## config.mk

```make
export PLATFORM = ihp-sg13g2
export DESIGN_NAME = instr_fetch_flat
export DESIGN_NICKNAME = d
export VERILOG_FILES = /design/src/rtl/instr_fetch_if.sv /design/src/rtl/instr_fetch.sv /design/src/flat_wrapper.sv
export SDC_FILE = /design/constraint.sdc
export NUM_CORES = 1
export LEC_CHECK = 0
export BUFFER_PORTS_ARGS = -buffer_cell sg13g2_buf_4
export CELL_PAD_IN_SITES_DETAIL_PLACEMENT = 0
export CELL_PAD_IN_SITES_GLOBAL_PLACEMENT = 2
export CORE_ASPECT_RATIO = 0.5
export CORE_MARGIN = 22
export CORE_UTILIZATION = 30
export CTS_CLUSTER_SIZE = 8
export DETAILED_ROUTE_END_ITERATION = 8
export PLACE_DENSITY_LB_ADDON = 0.15
export SLEW_MARGIN = 10
export SYNTH_ARGS = -nofsm -noshare
export SYNTH_HDL_FRONTEND = slang
export SYNTH_SLANG_ARGS = --single-unit
```

## constraint.sdc

```tcl
create_clock -name clk -period 2.6 [get_ports clk]
set_clock_uncertainty 0.2 [all_clocks]
set_input_delay 0.26 -clock clk [delete_from_list [all_inputs] [get_ports clk]]
set_output_delay 0.26 -clock clk [all_outputs]
set_load 0.05 [all_outputs]
```

## src/rtl/instr_fetch_if.sv

```systemverilog
// Instruction-memory req/ack port between the fetch unit (master) and memory (slave).
interface instr_fetch_if;
    logic        imem_req;
    logic [31:0] imem_addr;
    logic        imem_ack;
    logic [31:0] imem_rdata;

    modport master (
        output imem_req,
        output imem_addr,
        input  imem_ack,
        input  imem_rdata
    );

    modport slave (
        input  imem_req,
        input  imem_addr,
        output imem_ack,
        output imem_rdata
    );
endinterface

```

## src/rtl/instr_fetch.sv

```systemverilog
// Fetch/issue unit: holds PC and IR, fetches one word per instruction over a
// req/ack port, and resolves the next PC from Jump/Branch/Zero when leaving ISSUE.
module instr_fetch #(
    parameter logic [31:0] PC_RESET = 32'h0000_0000
) (
    input  logic               clk,
    input  logic               reset,
    instr_fetch_if.master      imem,
    input  logic               Jump,
    input  logic               Branch,
    input  logic               Zero,
    input  logic               stall,
    output logic               instr_valid,
    output logic [5:0]         Opcode,
    output logic [4:0]         Rs,
    output logic [4:0]         Rt,
    output logic [4:0]         Rd,
    output logic [5:0]         Funct,
    output logic [15:0]        Imm,
    output logic [31:0]        pc,
    output logic [31:0]        pc_plus4
);

    typedef enum logic {
        FETCH = 1'b0,
        ISSUE = 1'b1
    } state_e;

    localparam logic [31:0] PC_RESET_ALIGNED = PC_RESET & 32'hFFFF_FFFC;

    state_e      state_q, state_d;
    logic [31:0] pc_q, pc_d;
    logic [31:0] ir_q, ir_d;

    logic [31:0] pc_plus4_w;
    logic [31:0] branch_offset;
    logic [31:0] next_pc;

    // State register
    always_ff @(posedge clk) begin
        if (reset) begin
            state_q <= FETCH;
            pc_q    <= PC_RESET_ALIGNED;
            ir_q    <= '0;
        end else begin
            state_q <= state_d;
            pc_q    <= pc_d;
            ir_q    <= ir_d;
        end
    end

    assign pc_plus4_w    = pc_q + 32'd4;
    assign branch_offset = {{14{ir_q[15]}}, ir_q[15:0], 2'b00};

    // Jump has priority, so an unknown Branch cannot disturb a jump target.
    always_comb begin
        next_pc = pc_plus4_w;
        if (Jump) begin
            next_pc = {pc_plus4_w[31:28], ir_q[25:0], 2'b00};
        end else if (Branch && Zero) begin
            next_pc = pc_plus4_w + branch_offset;
        end
    end

    // Next-state logic
    always_comb begin
        state_d = state_q;
        pc_d    = pc_q;
        ir_d    = ir_q;
        unique case (state_q)
            FETCH: begin
                if (imem.imem_ack) begin
                    ir_d    = imem.imem_rdata;
                    state_d = ISSUE;
                end
            end
            ISSUE: begin
                if (!stall) begin
                    pc_d    = {next_pc[31:2], 2'b00};
                    state_d = FETCH;
                end
            end
            default: state_d = FETCH;
        endcase
    end

    // Output logic
    always_comb begin
        imem.imem_req  = (state_q == FETCH);
        imem.imem_addr = pc_q;
        instr_valid    = (state_q == ISSUE);
    end

    assign Opcode   = ir_q[31:26];
    assign Rs       = ir_q[25:21];
    assign Rt       = ir_q[20:16];
    assign Rd       = ir_q[15:11];
    assign Funct    = ir_q[5:0];
    assign Imm      = ir_q[15:0];
    assign pc       = pc_q;
    assign pc_plus4 = pc_plus4_w;

endmodule

```

## src/flat_wrapper.sv

```systemverilog
// flat-port wrapper written by rule: the top's interface ports become plain ports
module instr_fetch_flat 
#(
    parameter logic [31:0] PC_RESET = 32'h0000_0000
)
  (clk, reset, Jump, Branch, Zero, stall, instr_valid, Opcode, Rs, Rt, Rd, Funct, Imm, pc, pc_plus4, imem_imem_req, imem_imem_addr, imem_imem_ack, imem_imem_rdata);
  instr_fetch_if imem_i ();
  input  logic clk;
  input  logic reset;
  input  logic Jump;
  input  logic Branch;
  input  logic Zero;
  input  logic stall;
  output logic instr_valid;
  output logic [5:0] Opcode;
  output logic [4:0] Rs;
  output logic [4:0] Rt;
  output logic [4:0] Rd;
  output logic [5:0] Funct;
  output logic [15:0] Imm;
  output logic [31:0] pc;
  output logic [31:0] pc_plus4;
  output wire logic [$bits(imem_i.imem_req)-1:0] imem_imem_req;
  output wire logic [$bits(imem_i.imem_addr)-1:0] imem_imem_addr;
  input wire logic [$bits(imem_i.imem_ack)-1:0] imem_imem_ack;
  input wire logic [$bits(imem_i.imem_rdata)-1:0] imem_imem_rdata;
  assign imem_imem_req = imem_i.imem_req;
  assign imem_imem_addr = imem_i.imem_addr;
  assign imem_i.imem_ack = imem_imem_ack;
  assign imem_i.imem_rdata = imem_imem_rdata;
  instr_fetch #(.PC_RESET(PC_RESET)) u_core (.clk(clk), .reset(reset), .imem(imem_i), .Jump(Jump), .Branch(Branch), .Zero(Zero), .stall(stall), .instr_valid(instr_valid), .Opcode(Opcode), .Rs(Rs), .Rt(Rt), .Rd(Rd), .Funct(Funct), .Imm(Imm), .pc(pc), .pc_plus4(pc_plus4));
endmodule
```

==> results of run 1 <==
final cells by class:
| class | count | share of cell area |
|---|---|---|
| Sequential cell | 63 | 0.184 |
| Clock inverter | 1 | 0.000323 |
| Clock buffer | 30 | 0.0501 |
| Timing Repair Buffer | 465 | 0.306 |
| Tie cell | 69 | 0.0297 |
| Multi-Input combinational cell | 696 | 0.416 |
| Inverter | 42 | 0.0141 |
worst max-delay path by stage:
stage	slack, ns	cells past startpoint	to	from
after floorplan	-0.21	15	u_core.imem.imem_addr[31]	u_core.imem.imem_addr[9]
after global placement	-0.12	14	u_core.imem.imem_addr[29]	u_core.imem.imem_addr[4]
after detailed placement	-0.18	14	u_core.imem.imem_addr[29]	u_core.imem.imem_addr[4]
after CTS	0.003	17	u_core.imem.imem_addr[26]	u_core.imem.imem_addr[7]
after global routing	-0.22	27	u_core.imem.imem_addr[6]	u_core.imem.imem_addr[2]
final	-0.02	18	u_core.imem.imem_addr[28]	u_core.imem.imem_addr[2]
kinds of logic after synthesis:
logic type	count (synthesis)	share of synthesized area
buffers and inverters	190	0.124
AND/OR/NAND/NOR	385	0.296
other	2	0.00127
flip-flops	63	0.270
AO/OA/AOI/OAI	238	0.206
XOR/XNOR	42	0.0534
multiplexers	31	0.0493
state kept, by name (all words and copies together), names as in the netlist:
signal and flops:
u_core.imem.imem_addr 30, u_core.instr_valid 1, u_core.ir_q 32
report_power, final:
part / total (W) / internal (W) / switching, W
combinational: 0.000551 / 0.000213 / 0.000338
clock: 0.00140 / 0.000978 / 0.000422
sequential: 0.00139 / 0.00136 / 0.0000281
worst max-delay path: stages, from the launching register on:
cell and delay, ns:
dfrbpq_2 0.21, buf_8 0.08, or2_1 0.08, a221oi_1 0.10, or3_1 0.18, a221oi_1 0.22, buf_1 0.12, a221oi_1 0.08
buf_2 0.12, buf_2 0.08, nand3b_1 0.10, a22oi_1 0.18, buf_2 0.16, nand2_2 0.09, a22oi_1 0.13, buf_2 0.12
nor4_2 0.04, nor3_1 0.11, nand3b_1 0.09
metal layers:
metal | global-route usage | up-vias | share of wire
Metal1 | - | 4002 | -
Metal2 | 0.211 | 3449 | 0.55
Metal3 | 0.129 | 149 | 0.42
Metal4 | 0 | 5 | 0.023
Metal5 | 0 | - | 0.0021
metrics by stage:
| stage | hold WS, ns | instances | setup TNS [ns] | area, µm² | setup slack, ns |
|---|---|---|---|---|---|
| floorplan | 0.166 | 1018 | -0.763 | 12000 | -0.212 |
| global placement | 0.0907 | 1226 | -0.471 | 14700 | -0.115 |
| detailed placement | 0.0968 | 1226 | -0.724 | 14700 | -0.179 |
| CTS | 0.105 | 1347 | 0 | 16600 | 0.00298 |
| global route | 0.125 | 1366 | -3.14 | 16900 | -0.219 |
| finish | 0.103 | 1366 | -0.0815 | 16900 | -0.0207 |
Yosys cell counts:
| cell | count | area, µm² |
|---|---|---|
| a221oi_1 | 18 | 261 |
| dfrbpq_1 | 63 | 3090 |
| nor4_1 | 17 | 185 |
| inv_2 | 2 | 14.5 |
| buf_4 | 8 | 116 |
| o21ai_1 | 82 | 744 |
| or2_1 | 8 | 72.6 |
| nand2_1 | 125 | 907 |
| inv_1 | 39 | 212 |
| xor2_1 | 14 | 203 |
| inv_4 | 1 | 10.9 |
| nand3_1 | 27 | 245 |
| nand4_1 | 11 | 120 |
| and4_1 | 4 | 58.1 |
| a22oi_1 | 25 | 271 |
| or4_1 | 5 | 72.6 |
| nor2b_1 | 15 | 136 |
| a21o_1 | 12 | 152 |
| nor3_1 | 31 | 281 |
| mux2_1 | 31 | 562 |
| nor4_2 | 3 | 65.3 |
| nand3b_1 | 5 | 63.5 |
| and2_1 | 20 | 181 |
| tielo | 1 | 7.26 |
| a21oi_1 | 101 | 916 |
| and3_1 | 14 | 178 |
| xnor2_1 | 28 | 406 |
| buf_8 | 1 | 23.6 |
| buf_2 | 14 | 127 |
| buf_1 | 125 | 907 |
| tiehi | 1 | 7.26 |
| nor2_2 | 1 | 10.9 |
| nand2b_1 | 10 | 90.7 |
| nor2_1 | 78 | 566 |
| or3_1 | 9 | 114 |
| nor3_2 | 2 | 32.7 |
timing repair:
action | in CTS | in global routing
setup buffers | 57 | 24
hold buffers | 34 | 0
resized for setup | 16 | 37
hold endpoints to repair | 33 | 0
setup endpoints to repair | 22 | 29
pin swaps | 28 | 35
==> impl_metrics.py, run 1 <==
metrics = {
    "clock_network": {
        "path_clk_slew_ns": 0.03,
        "htree_levels": 4,
        "clk_latency_ns": 0.30,
        "cts_tree": "done",
        "cts-root-buf": "buf_8",
        "clock-sinks": 63,
        "cts_buffer_depth": 2,
        "cts_buffers": 17,
    },
    "floorplanning": {
        "ioPinCount": 180,
        "n_tap_cell": 0,
        "fp.dieH_um": 182,
        "die_w_um": 320,
        "row_count": 36,
        "coreArea_um2": 37500,
        "dieArea_um2": 58200,
        "initial_core_util": 0.304,
    },
    "layout": {
        "layout_common_cells": "buf_1 (224), buf_4 (181), nand2_1 (123)",
        "drive_gt1_frac": 0.203,
        "nets": 1393,
        "multi_input_area_um2": 7010,
        "diodes": 0,
        "area_growth_pct": 47.7,
        "regArea_um2": 3110,
        "layout_commonest_cell": "buf_1",
        "final_util": 0.450,
        "fillers": 2413,
    },
    "timing": {
        "max_slew_margin": 0.783,
        "hold_violations": 0,
        "worstMarginPinSlew_ns": 0.545,
        "drv_fanout": 1,
        "period_needed_ns": 2.62,
        "finalCritPeriodShare": 1.01,
        "max_freq_ghz": 0.382,
        "worst_slack_ns": -0.0207,
        "final-max-slew-violation-count": 0,
        "setup_violations": 8,
        "rsz0062_at_grt": "yes",
    },
    "drt": {
        "wl_metal4_um": 846,
        "routedWlPerCell_um": 27.0,
        "drt_iter0_drc": 519,
        "antenna_left": 0,
        "first_pass_iters": 5,
        "drc": 0,
        "vias_per_cell": 5.57,
        "vias": 7605,
        "wl_um": 36900,
        "wl_metal2_um": 20300,
        "metal3_length_um": 15600,
    },
    "grt": {
        "grt_pass1_vias": 7724,
        "grt_pass1_wl_um": 55900,
        "grt_max_degree": 17,
        "grt-ovfl-total": 0,
        "grt_usage": 0.0828,
        "antenna_found_initial": 0,
    },
    "hold_path": {
        "min_path_type": "register to register",
        "hold_path_depth": 2,
        "holdPathEnd": "u_core.ir_q[31]",
        "min_from": "u_core.ir_q[31]",
    },
    "placement": {
        "gp_congestion": 0.512,
        "io_buffers": 173,
        "hpwlAfterDp_um": 29000,
    },
    "synth": {
        "yosysUniqueCellTypes": 36,
        "ys_seq_area_frac": 0.270,
        "syn_inst": 951,
        "syn-mean-instance-area_um2": 12.0,
        "ys_warn_count": 1,
        "ys_seq_elements": 63,
        "synth_area_um2": 11400,
    },
    "power_and_ir_drop": {
        "finalPower_w": 0.00334,
        "power_leakage_nw": 1390,
        "peakVddDrop_mv": 2.75,
        "p_per_area_nw_per_um2": 198,
    },
    "setup_path": {
        "crit_arrival_ns": 2.60,
        "r2r-end": "u_core.imem.imem_addr[28]",
        "critical_path_required_ns": 2.58,
        "r2r_cells": 18,
        "timing.rr.start": "u_core.imem.imem_addr[2]",
        "rrSetupSlack_ns": -0.02,
        "worstSetupStartpointType": "register",
        "critPathKind": "register to register",
        "path_max_fanout": 5,
        "critPathCaptureType": "register",
    },
    "outcome": {
        "failed_checks": "max-fanout violations, negative setup slack",
        "status": "finished with violations",
    },
    "flow_run": {
        "drv_cap": 0,
    },
}
(Power assumes the default switching activity.)
==> inputs of run 2 (changes only) <==
--- a/config.mk
+++ b/config.mk
@@ -5,12 +5,13 @@
 export SDC_FILE = /design/constraint.sdc
 export NUM_CORES = 1
 export LEC_CHECK = 0
+export ABC_AREA = 1
 export BUFFER_PORTS_ARGS = -buffer_cell sg13g2_buf_4
 export CELL_PAD_IN_SITES_DETAIL_PLACEMENT = 0
 export CELL_PAD_IN_SITES_GLOBAL_PLACEMENT = 2
 export CORE_ASPECT_RATIO = 0.5
 export CORE_MARGIN = 22
-export CORE_UTILIZATION = 30
+export CORE_UTILIZATION = 28
 export CTS_CLUSTER_SIZE = 8
 export DETAILED_ROUTE_END_ITERATION = 8
 export PLACE_DENSITY_LB_ADDON = 0.15
@@ -18,3 +19,4 @@
 export SYNTH_ARGS = -nofsm -noshare
 export SYNTH_HDL_FRONTEND = slang
 export SYNTH_SLANG_ARGS = --single-unit
+export TNS_END_PERCENT = 100
==> impl_metrics.py, run 2 <==
metrics = {
    "drt": {
        "vias": 6186,
        "wl_metal4_um": 498,
        "routedWlPerCell_um": 23.3,
        "metal3_length_um": 12700,
        "first_pass_iters": 4,
        "wl_um": 29900,
        "drt_iter0_drc": 261,
        "drc": 0,
        "wl_metal2_um": 16600,
        "antenna_left": 0,
        "vias_per_cell": 4.82,
    },
    "timing": {
        "max_freq_ghz": 0.303,
        "period_needed_ns": 3.30,
        "fin_worst_hold_slack_ns": 0.0592,
        "max_slew_margin": 0.805,
        "final-max-slew-violation-count": 0,
        "worstMarginPinSlew_ns": 0.489,
        "finalCritPeriodShare": 1.27,
        "setup_violations": 28,
        "drv_fanout": 1,
        "worst_slack_ns": -0.698,
        "hold_violations": 0,
        "tns_ns": -12.85,
        "rsz0062_at_grt": "yes",
    },
    "synth": {
        "synth_common_cells": "nand2_1 (115), inv_1 (108), a21oi_1 (73), o21ai_1 (70), buf_1 (69)",
        "synth_top_cell_area_share": 0.349,
        "ys_seq_elements": 63,
        "synth_area_leaders": "dfrbpq_1 (35%), nand2_1 (9.4%), a21oi_1 (7.5%)",
        "yosysUniqueCellTypes": 32,
        "synth_area_leader_cell": "dfrbpq_1",
        "ys_warn_count": 1,
        "synth_most_common_cell": "nand2_1",
        "ys.flop_type": "dfrbpq_1",
        "ys_seq_area_frac": 0.349,
        "synth_area_um2": 8840,
        "syn-mean-instance-area_um2": 12.2,
        "syn_inst": 724,
    },
    "floorplanning": {
        "fp.dieH_um": 170,
        "n_tap_cell": 0,
        "row_count": 33,
        "die_w_um": 295,
        "ioPinCount": 180,
        "initial_core_util": 0.282,
        "dieArea_um2": 50100,
        "coreArea_um2": 31300,
    },
    "setup_path": {
        "worstSetupStartpointType": "register",
        "cpLargestDelayFamily": "simple AND/OR/NAND/NOR gates",
        "critPathCaptureType": "output pin",
        "critical_path_required_ns": 2.14,
        "timing.rr.start": "u_core.imem.imem_addr[3]",
        "cp_slowest_stage_delay_ns": 0.19,
        "critPathKind": "register to output pin",
        "path_max_fanout": 2,
        "r2r_cells": 36,
        "cp_num_buf_inv": 6,
        "rrSetupSlack_ns": -0.69,
        "r2r-end": "u_core.imem.imem_addr[31]",
        "slowest_stage": "dfrbpq_2",
        "crit_arrival_ns": 2.84,
    },
    "power_and_ir_drop": {
        "power_leakage_nw": 1100,
        "p_comb_frac": 0.228,
        "pwr-share-seq": 0.391,
        "p_int_w": 0.00271,
        "p_per_area_nw_per_um2": 233,
        "p_clk_frac": 0.381,
        "peakVddDrop_mv": 4.21,
        "p_sw_frac": 0.260,
        "finalPower_w": 0.00366,
        "power_switching_w": 0.000952,
    },
    "hold_path": {
        "min_path_type": "primary input to register",
        "hold_path_depth": 4,
        "min_from": "Jump",
        "holdPathEnd": "u_core.imem.imem_addr[23]",
    },
    "clock_network": {
        "clk_latency_ns": 0.30,
        "path_clk_slew_ns": 0.03,
        "cts_buffer_depth": 2,
        "htree_levels": 4,
        "clock-sinks": 63,
        "cts-root-buf": "buf_8",
        "cts_buffers": 17,
        "cts_tree": "done",
    },
    "layout": {
        "largest_reg_flops": 32,
        "regMostFlops": "u_core.ir_q",
        "nets": 1311,
        "layout_commonest_cell": "buf_1",
        "layout_common_cells": "buf_1 (303), buf_4 (161), inv_1 (98)",
        "area_growth_pct": 77.9,
        "diodes": 0,
        "drive_gt1_frac": 0.269,
    },
    "grt": {
        "use_metal3": 0.129,
        "grt_max_degree": 17,
        "use_metal2": 0.201,
        "grt_usage": 0.0806,
        "grt-ovfl-total": 0,
        "antenna_found_initial": 0,
        "grt_pass1_vias": 6663,
        "use_metal4": 0.00115,
        "grt-busiest-layer": "Metal2",
        "grt_pass1_wl_um": 46300,
    },
    "placement": {
        "io_buffers": 173,
        "hpwlAfterDp_um": 23000,
        "gp_congestion": 0.534,
    },
    "flow_run": {
        "drv_cap": 0,
    },
    "outcome": {
        "failed_checks": "max-fanout violations, negative setup slack",
        "status": "finished with violations",
    },
}
-- run 2: cell type report --
type                       count  area (µm²)
multi-input combinational    471        4710
fill                        1921       15600
timing repair buffer         539        5920
clock buffer                  30         844
tie                           69         501
clock inverter                 1        5.44
sequential                    63        3090
inverter                     111         648
-- run 2: what timing repair did --
action | CTS | global route
hold endpoints to repair | 38 | 0
hold buffers | 34 | 0
resized for setup | 87 | 64
cloned | 0 | 0
endpoints found under the setup margin | 26 | 42
pin swaps | 35 | 44
setup buffers | 191 | 41
-- run 2: through the flow --
step                      area [µm²]  instances  utilization  worst slack, ns
final                          15700       1284        0.502           -0.698
after global routing           15700       1284        0.502            -1.01
after CTS                      15500       1304        0.496           -0.762
after detailed placement       12800       1103        0.407           -0.679
after global placement         12800       1103        0.407           -0.559
after floorplan                 9380        791            -            -1.20
-- run 2: metal layers --
metal | share of wire | vias up
Metal2 | 0.56 | 2696
Metal1 | - | 3405
Metal4 | 0.017 | 4
Metal5 | 0.0022 | -
Metal3 | 0.43 | 81
-- run 2: logic make-up (layout without fill, tap and decap cells) --
group | Yosys count | after routing | share of synthesized area
xor+xnor | 38 | 38 | 0.0624
simple gates | 259 | 259 | 0.241
buf+inv | 188 | 681 | 0.150
other cells | 2 | 69 | 0.00164
flops | 63 | 63 | 0.349
compound gates | 174 | 174 | 0.195
-- run 2: worst max path at each step --
stage	cells past startpoint	startpoint	end
3_3_place_gp	32	u_core.imem.imem_addr[3]	u_core.imem.imem_addr[31]
2_1_floorplan	30	u_core.imem.imem_addr[2]	u_core.imem.imem_addr[31]
3_5_place_dp	32	u_core.imem.imem_addr[3]	u_core.imem.imem_addr[31]
5_1_grt	36	u_core.imem.imem_addr[2]	u_core.imem.imem_addr[31]
4_1_cts	25	u_core.imem.imem_addr[2]	pc_plus4[31]
6_report	26	u_core.imem.imem_addr[3]	pc_plus4[31]
-- run 2: power groups by stage --
| stage | Sequential, W | Clock [W] | Combinational (W) |
|---|---|---|---|
| after floorplan | 0.00153 | 0 | 0.000356 |
| after global placement | 0.00144 | 0 | 0.000740 |
| after detailed placement | 0.00144 | 0 | 0.000744 |
| after CTS | 0.00143 | 0.00143 | 0.000821 |
| after global routing | 0.00144 | 0.00148 | 0.000902 |
| final | 0.00143 | 0.00139 | 0.000835 |
-- run 2: tightest hold or removal path: stages --
cell	delay, ns
buf_4	0.10
a21oi_1	0.05
nand3_1	0.05
a21oi_1	0.06
